File: config.mk
export PLATFORM = ihp-sg13g2
export DESIGN_NAME = approx_err_monitor
export DESIGN_NICKNAME = d
export VERILOG_FILES = /design/src/rtl/approx_err_monitor.sv
export SDC_FILE = /design/constraint.sdc
export NUM_CORES = 1
export LEC_CHECK = 0
export ABC_CLOCK_PERIOD_IN_PS = 7100
export BUFFER_PORTS_ARGS = -buffer_cell sg13g2_buf_1
export CORE_ASPECT_RATIO = 1.1
export CORE_MARGIN = 25
export CORE_UTILIZATION = 50
export CTS_CLUSTER_DIAMETER = 60
export CTS_CLUSTER_SIZE = 6
export DETAILED_ROUTE_END_ITERATION = 10
export PLACE_DENSITY = 0.71
export SYNTH_ARGS = -nofsm -noshare
export SYNTH_HDL_FRONTEND = slang
export SYNTH_SLANG_ARGS = --single-unit
File: constraint.sdc
create_clock -name clk -period 7.1 [get_ports clk]
set_clock_uncertainty 0.2 [all_clocks]
set_input_delay 0 -clock clk [delete_from_list [all_inputs] [get_ports clk]]
set_output_delay 0 -clock clk [all_outputs]
set_load 0.01 [all_outputs]
File: src/rtl/approx_err_monitor.sv
// ---------------------------------------------------------------------------
// approx_err_monitor
//
// Measures the accuracy of an approximate adder over a run of n_samples
// operand pairs. Each accepted sample (in1, in2, approx_sum) is compared with
// the exact sum; the absolute error is accumulated into a sum (sae), a running
// maximum (max_err), a count of erroneous samples (err_cnt) and a sample
// count (sample_cnt).
//
// Pipeline: acceptance edge registers the sample, stage 1 registers the
// absolute error, stage 2 updates the accumulators. A sample accepted at
// edge t is reflected in the result outputs after edge t+2.
//
// Ports
//   clk, rst_n   : clock, asynchronous active-low reset
//   start        : begin a run (honoured in IDLE only); latches n_samples
//   abort        : end the run at once, drop in-flight samples, no done
//   n_samples    : number of samples in the run
//   in_valid     : sample present on in1/in2/approx_sum
//   in_ready     : block accepts a sample this cycle
//   in1, in2     : operands fed to the approximate adder
//   approx_sum   : approximate adder result (WIDTH+1 bits)
//   busy         : high while running or draining
//   done         : one-cycle pulse when results are final
//   sae          : sum of absolute errors
//   max_err      : largest absolute error
//   err_cnt      : number of samples with nonzero error
//   sample_cnt   : number of samples accumulated
// ---------------------------------------------------------------------------
module approx_err_monitor #(
    parameter int WIDTH = 16,
    parameter int CNT_W = 32
) (
    input  logic                   clk,
    input  logic                   rst_n,
    input  logic                   start,
    input  logic                   abort,
    input  logic [CNT_W-1:0]       n_samples,
    input  logic                   in_valid,
    output logic                   in_ready,
    input  logic [WIDTH-1:0]       in1,
    input  logic [WIDTH-1:0]       in2,
    input  logic [WIDTH:0]         approx_sum,
    output logic                   busy,
    output logic                   done,
    output logic [CNT_W+WIDTH:0]   sae,
    output logic [WIDTH:0]         max_err,
    output logic [CNT_W-1:0]       err_cnt,
    output logic [CNT_W-1:0]       sample_cnt
);

    typedef enum logic [1:0] {
        ST_IDLE  = 2'd0,
        ST_RUN   = 2'd1,
        ST_DRAIN = 2'd2,
        ST_DONE  = 2'd3
    } state_t;

    state_t               state_q,     state_d;
    logic [CNT_W-1:0]     n_q,         n_d;
    logic [CNT_W-1:0]     acc_q,       acc_d;        // samples accepted so far
    logic                 smp_valid_q, smp_valid_d;  // registered-sample stage
    logic [WIDTH-1:0]     in1_q,       in1_d;
    logic [WIDTH-1:0]     in2_q,       in2_d;
    logic [WIDTH:0]       approx_q,    approx_d;
    logic                 err_valid_q, err_valid_d;  // error stage
    logic [WIDTH:0]       err_q,       err_d;
    logic [CNT_W+WIDTH:0] sae_q,       sae_d;
    logic [WIDTH:0]       max_q,       max_d;
    logic [CNT_W-1:0]     errc_q,      errc_d;
    logic [CNT_W-1:0]     cnt_q,       cnt_d;

    logic                 accept;
    logic [WIDTH:0]       exact;

    assign in_ready = (state_q == ST_RUN) && (acc_q < n_q);
    assign busy     = (state_q == ST_RUN) || (state_q == ST_DRAIN);
    // abort in DONE returns to IDLE without ever showing the pulse.
    assign done     = (state_q == ST_DONE) && !abort;
    assign sae        = sae_q;
    assign max_err    = max_q;
    assign err_cnt    = errc_q;
    assign sample_cnt = cnt_q;

    // NOTE: every signal written here gets a default first, so no path leaves
    // it unassigned and no latch is inferred.
    always_comb begin
        state_d     = state_q;
        n_d         = n_q;
        acc_d       = acc_q;
        in1_d       = in1_q;
        in2_d       = in2_q;
        approx_d    = approx_q;
        sae_d       = sae_q;
        max_d       = max_q;
        errc_d      = errc_q;
        cnt_d       = cnt_q;

        // abort outranks acceptance.
        accept      = in_valid && in_ready && !abort;

        // Sample register.
        smp_valid_d = accept;
        if (accept) begin
            in1_d    = in1;
            in2_d    = in2;
            approx_d = approx_sum;
        end

        // Stage 1: absolute error against the zero-extended exact sum.
        exact       = {1'b0, in1_q} + {1'b0, in2_q};
        err_valid_d = smp_valid_q;
        err_d       = (approx_q >= exact) ? (approx_q - exact) : (exact - approx_q);

        // Stage 2: accumulate.
        if (err_valid_q) begin
            sae_d  = sae_q + {{CNT_W{1'b0}}, err_q};
            max_d  = (err_q > max_q) ? err_q : max_q;
            errc_d = errc_q + {{(CNT_W-1){1'b0}}, (err_q != '0)};
            cnt_d  = cnt_q + {{(CNT_W-1){1'b0}}, 1'b1};
        end

        unique case (state_q)
            ST_IDLE: begin
                // start wins over a simultaneous abort here.
                if (start) begin
                    n_d     = n_samples;
                    acc_d   = '0;
                    sae_d   = '0;
                    max_d   = '0;
                    errc_d  = '0;
                    cnt_d   = '0;
                    state_d = (n_samples != '0) ? ST_RUN : ST_DONE;
                end
            end
            ST_RUN: begin
                if (accept) begin
                    acc_d = acc_q + {{(CNT_W-1){1'b0}}, 1'b1};
                    if (acc_d == n_q) state_d = ST_DRAIN;
                end
            end
            ST_DRAIN: begin
                // Once the sample register is empty, the error stage drains
                // into the accumulators on this very edge.
                if (!smp_valid_q) state_d = ST_DONE;
            end
            ST_DONE: state_d = ST_IDLE;
            default: state_d = ST_IDLE;
        endcase

        if (abort && (state_q != ST_IDLE)) begin
            state_d     = ST_IDLE;
            smp_valid_d = 1'b0;
            err_valid_d = 1'b0;
            sae_d       = sae_q;
            max_d       = max_q;
            errc_d      = errc_q;
            cnt_d       = cnt_q;
        end
    end

    // NOTE: sequential state uses non-blocking assignments so every flop
    // samples pre-edge values, independent of statement order.
    always_ff @(posedge clk or negedge rst_n) begin
        if (!rst_n) begin
            state_q     <= ST_IDLE;
            n_q         <= '0;
            acc_q       <= '0;
            smp_valid_q <= 1'b0;
            err_valid_q <= 1'b0;
            sae_q       <= '0;
            max_q       <= '0;
            errc_q      <= '0;
            cnt_q       <= '0;
        end else begin
            state_q     <= state_d;
            n_q         <= n_d;
            acc_q       <= acc_d;
            smp_valid_q <= smp_valid_d;
            err_valid_q <= err_valid_d;
            sae_q       <= sae_d;
            max_q       <= max_d;
            errc_q      <= errc_d;
            cnt_q       <= cnt_d;
        end
    end

    // NOTE: datapath registers carry no reset; their contents are only used
    // when the matching valid bit, which is reset, is set.
    always_ff @(posedge clk) begin
        in1_q    <= in1_d;
        in2_q    <= in2_d;
        approx_q <= approx_d;
        err_q    <= err_d;
    end

endmodule

==> flow_summary.yaml, run 1 <==
route:
  postRouteAntennaNets: 0
  vias_per_cell: 6.308
  vias: 16300
  wire_per_inst_um: 26.64
  first_iter_violations: 1001
  drtPass1Iterations: 5
  drcViolationCount: 0
  wl_mm: 68.83
grt:
  grt_pass1_vias: 15790
  grt_overflow: 0
  grt_use_total_pct: 9.447
  antenna_found_initial: 0
  grt_max_degree: 9
  grt_pass1_wl_mm: 106.5
worst_setup_path:
  critPathLaunchType: "flop"
  cp_max_fo: 8
  crit_start: "in2_q[8]$_DFFE_PP_"
  required_ns: 7.09
  rrSetupSlack_ns: 3.49
  crit_arrival_ns: 3.61
  r2r_start: "in2_q[8]$_DFFE_PP_"
  crit_type: "flop to flop"
  end_kind: "flop"
place:
  port_buffers: 218
  placed_area_mm2: 0.03300
  dp_worst_setup_slack_ns: 3.505
  finalWeightedCongestion: 0.5518
  place_hpwl_mm: 53.05
clock_tree:
  clk_pin_slew_ns: 0.02
  clock-root-buffer: "buf_8"
  htree_num_levels: 3
  cts_tree: "built"
  cts_resized: 0
  cts_made_buffers: 55
  clock_sinks: 264
  clock_latency_ns: 0.33
  clk_path_buf_depth: 3
yosys:
  synthTopCellsByArea: "dfrbpq_1 (40%), o21ai_1 (6.7%), nand2_1 (5.1%), mux2_1 (4.8%), buf_1 (4.7%)"
  seq_area_frac_synth_pct: 39.88
  syn_area_mm2: 0.03243
  synth-seq-cells: 264
  synth_top_area_share_pct: 39.88
  synth.avg_cell_area_um2: 14.32
  synth_top_area_cell: "dfrbpq_1"
  synth_warnings: 1
  synth_most_common_cell: "dfrbpq_1"
  ys_top_cells_by_count: "dfrbpq_1 (264), o21ai_1 (238), nand2_1 (226)"
  synth.distinct_cells: 34
  netlist_instances: 2265
  ys.flop_type: "dfrbpq_1"
sta:
  tightestPinTransition_ns: 0.5921
  relSlewSlack_pct: 76.39
  hold_violations: 0
  maxSlewViolCount: 0
  totalNegativeSetupSlack_ns: 0
  fmax_mhz: 276.6
  fin_crit_sh_pct: 50.91
  rsz0062_at_grt: "no"
  layout_setup_ws_ns: 3.485
  min_period_ns: 3.615
  drv_fanout: 0
  setup_viol: 0
layout:
  fin_area_mm2: 0.03752
  fillers: 3336
  postLayoutCoreUtil_pct: 58.61
  antennaDiodeCount: 0
  area_growth_pct: 15.69
  nets: 2661
  drive_gt1_share_pct: 2.515
die:
  die_w_um: 292.8
  num_rows: 70
  dieArea_mm2: 0.09285
  io_pins: 219
  initial_core_util_pct: 50.66
  core_area_mm2: 0.06401
  nWellTaps: 0
  die_h_um: 317.1
hold_path:
  holdCritStartpoint: "in1[0]"
  hp-class: "primary input to flop"
outcome:
  outcome: "finished clean"
flow_run:
  drv_cap: 0
pwr:
  power.total_mw: 6.171
  ir_worst_vdd_mv: 4.570
  power.density_mw_per_mm2: 164.5
  p_leak_nw: 1902
==> layout make-up <==
type                    instances  area (um^2)  area share (%)
multi-input cells            1623        16570           44.16
flip-flops and latches        264        12930           34.47
repair buffers                478         4621           12.32
clock buffers                  57         2390           6.369
tie cells                      66        479.0           1.277
inverters                      87        473.6           1.262
clock inverters                 9        54.43          0.1451
==> report_power, final <==
part	switching (mW)	internal, mW
Combinational	1.11	0.888
Sequential	0.231	2.37
Clock	0.501	1.07
==> worst max-delay path, stage by stage (launching register included) <==
cell      delay [ns]
dfrbpq_1        0.24
xnor2_1         0.19
nor4_2          0.22
a22oi_1         0.13
a21o_1          0.21
mux2_1          0.15
nor4_1          0.46
xnor2_1         0.23
and3_1          0.12
a22oi_1         0.18
a22oi_1         0.12
a221oi_1        0.28
nand2_2         0.21
buf_1           0.23
mux2_1          0.19
xor2_1          0.10
==> routing by layer <==
layer | up-vias | wire (um) | track usage, %
Metal1 | 8331 | - | -
Metal2 | 7468 | 36440 | 24.08
Metal3 | 498 | 29460 | 14.38
Metal4 | 2 | 2913 | 0.2466
Metal5 | - | 22 | 0.01859
==> cell usage in the layout, fill, tap and decap left out, types with 9 or more instances in the layout <==
cell type        n
a21o_1          51
a21oi_1        106
a221oi_1        29
a22oi_1         24
and2_1          71
and3_1          26
and4_1          20
buf_1          351
buf_16          48
buf_8            9
dfrbpq_1       264
dlygate4sd3_1  127
inv_1           93
mux2_1          85
nand2_1        226
nand2b_1        48
nand3_1         78
nand3b_1        14
nand4_1         39
nor2_1         191
nor2b_1         61
nor3_1          63
nor4_1          40
o21ai_1        238
or2_1           21
tiehi           66
xnor2_1         95
xor2_1          79
==> logic make-up (layout without fill, tap and decap cells) <==
kind of cell | Yosys count | in the layout | synth area share, %
xor gates and xnor gates | 174 | 174 | 7.789
AOI/OAI and AO/OA | 448 | 448 | 13.72
muxes | 85 | 85 | 4.756
and+or+nand+nor | 916 | 916 | 24.82
DFF | 264 | 264 | 39.88
buffers and inverters | 377 | 631 | 9.008
other | 1 | 66 | 0.02238
==> worst paths after layout <==
| check | to | cells after the start |
|---|---|---|
| max reg2reg | err_q[9]$_DFF_P_ | 15 |
| min in group asynchronous | sae[17]$_DFFE_PN0N_ | 2 |
| min | in1_q[0]$_DFFE_PP_ | 3 |
| max | err_q[9]$_DFF_P_ | 15 |
| max in group asynchronous | max_err[12]$_DFFE_PN0N_ | 7 |
| min reg2reg | acc_q[31]$_DFFE_PN0P_ | 2 |
==> registers in the layout, summed over array words and instances, names as in the netlist, 17 cells and up <==
name / count
err_q: 17
sae: 49
n_q: 32
max_err: 17
err_cnt: 32
sample_cnt: 32
approx_q: 17
acc_q: 32
==> timing repair <==
item                      4_1_cts  5_1_grt
setup buffers                   0        0
hold endpoints to repair       95        2
hold buffers                  125        2
==> per-stage QoR <==
stage / hold WS (ns) / std cells
floorplan: -0.1044 / 2330
detailed placement: -0.03797 / 2391
global route: 0.003406 / 2584
CTS: 0.001125 / 2582
global placement: -0.04089 / 2391
finish: 0.03151 / 2584
Power figures use the tool's default switching activity.
==> run 2: changes to the inputs <==
Settings changed: ABC_CLOCK_PERIOD_IN_PS 7100 to 2950, PLACE_DENSITY 0.71 to 0.73.
Clock period 7.1 ns to 2.95 ns, I/O delays scaled along.
==> run 2 against run 1 <==
Combinational power rose to 2.7 times the previous value. Largest power group unchanged. Hold slack better by 0.0047 ns. Design area up 2.8%. First-iteration DRC count is 8.2% higher. Via count up 2.0%. Core utilization increased by 1.6 points. Largest cell class unchanged. Maximum frequency is 28% higher. Sequential share of layout area is 0.90 points lower. Critical path type unchanged.
==> flow_summary.yaml, run 2 (synthesis gave the netlist of run 1 again) <==
worst_setup_path:
  crit_type: "flop to flop"
  critPathLaunchType: "flop"
  crit_arrival_ns: 2.82
  end_kind: "flop"
  cp_max_fo: 8
  required_ns: 2.95
sta:
  totalNegativeSetupSlack_ns: 0
  fin_crit_sh_pct: 95.85
  fmax_mhz: 353.7
  relSlewSlack_pct: 79.62
  min_period_ns: 2.827
  hold_violations: 0
  setup_viol: 0
  tightestPinTransition_ns: 0.5111
  drv_fanout: 0
  maxSlewViolCount: 0
layout:
  antennaDiodeCount: 0
  most-common-layout-cells: "buf_1 (415), dfrbpq_1 (258), o21ai_1 (238)"
  mostFrequentLayoutCell: "buf_1"
  fin_area_mm2: 0.03856
  postLayoutCoreUtil_pct: 60.24
  area_growth_pct: 18.90
  nets: 2763
  largest_reg_flops: 49
  drive_gt1_share_pct: 4.173
outcome:
  outcome: "finished clean"
clock_tree:
  clock_sinks: 264
  cts_made_buffers: 55
  cts_tree: "built"
  clock_latency_ns: 0.33
  clk_pin_slew_ns: 0.02
  clk_path_buf_depth: 3
  clock-root-buffer: "buf_8"
  htree_num_levels: 3
route:
  drtPass1Iterations: 4
  postRouteAntennaNets: 0
  vias: 16630
  drcViolationCount: 0
  first_iter_violations: 1083
  vias_per_cell: 6.196
  wl_mm: 70.93
  wire_per_inst_um: 26.43
grt:
  antenna_found_initial: 0
  grt_max_degree: 9
  grt_pass1_wl_mm: 108.7
  grt_overflow: 0
  grt_use_total_pct: 9.701
  grt_pass1_vias: 16250
die:
  initial_core_util_pct: 50.66
  dieArea_mm2: 0.09285
  io_pins: 219
  die_w_um: 292.8
  die_h_um: 317.1
  core_area_mm2: 0.06401
  num_rows: 70
  nWellTaps: 0
place:
  port_buffers: 218
  finalWeightedCongestion: 0.5441
  placed_area_mm2: 0.03353
  place_hpwl_mm: 54.47
pwr:
  p_leak_nw: 1835
  power.total_mw: 15.35
  ir_worst_vdd_mv: 21.33
  power.density_mw_per_mm2: 398.0
hold_path:
  hp-class: "primary input to flop"
flow_run:
  drv_cap: 0
run 2: cell count changes in the layout (fill, tap and decap cells not counted), moves of 4 or more:
cell | previous run | this run
nor2_2 | 0 | 4
dlygate4sd3_1 | 127 | 137
dfrbpq_1 | 264 | 258
buf_2 | 0 | 17
nor3_1 | 63 | 59
nor3_2 | 2 | 6
dfrbpq_2 | 0 | 6
nor2_1 | 191 | 187
buf_4 | 0 | 8
buf_1 | 351 | 415
run 2: area by class of cell:
type	count	area (um^2)
fillers	3356	25450
multi-input cells	1623	16630
flip-flops and latches	264	12940
repair buffers	580	5590
clock buffers	57	2390
tie cells	66	479.0
inverters	87	473.6
clock inverters	7	47.17
run 2: what timing repair did:
action | CTS | global route
resized for setup | 3 | 33
setup buffers | 1 | 23
hold buffers | 136 | 1
endpoints found under the setup margin | 8 | 65
hold endpoints to repair | 99 | 1
pin swaps | 2 | 33
run 2: routing by layer:
layer,vias up,global-route usage [%],routed length (um)
Metal5,-,0,18
Metal4,4,0.6393,3731
Metal3,502,15.15,31150
Metal2,7594,23.88,36030
Metal1,8530,-,-
run 2: path summary, 6_finish.rpt:
path                                               to  slack, ns  depth (start not counted)                  startpoint
max                                  err_q[5]$_DFF_P_       0.12                         18         in2_q[10]$_DFFE_PP_
min                               n_q[20]$_DFFE_PN0P_       0.04                          3               n_samples[20]
max reg2reg                          err_q[5]$_DFF_P_       0.12                         18         in2_q[10]$_DFFE_PP_
min reg2reg                sample_cnt[28]$_DFFE_PN0N_       0.10                          1  sample_cnt[28]$_DFFE_PN0N_
max in group asynchronous       acc_q[16]$_DFFE_PN0P_       1.50                          6                       rst_n
min in group asynchronous     err_cnt[22]$_DFFE_PN0N_       0.33                          3                       rst_n
run 2: report_power, final:
part	switching [mW]	internal [mW]
Sequential	0.457	5.71
Clock	1.21	2.58
Combinational	2.92	2.48
Total	4.58	10.8
run 2: metrics by stage:
stage          instances  setup WS [ns]  hold WS (ns)
2_1_floorplan       2330         0.2954       -0.1044
3_5_place_dp        2459       -0.03738      -0.03886
3_3_place_gp        2459        0.06298      -0.04179
4_1_cts             2660       0.009599     0.0009676
6_report            2684         0.1226       0.03626
5_1_grt             2684       -0.09366     0.0003137
run 2: critical path, stage by stage, from the launching register on:
cell      delay, ns
dfrbpq_1       0.23
a21o_1         0.14
a221oi_1       0.22
inv_1          0.07
a22oi_1        0.12
a22oi_1        0.11
o21ai_1        0.16
buf_1          0.11
mux2_1         0.15
or4_1          0.23
buf_2          0.13
a22oi_1        0.10
o21ai_1        0.08
nor3_2         0.18
buf_8          0.13
buf_8          0.07
a21oi_1        0.06
nand2b_1       0.10
xnor2_1        0.10
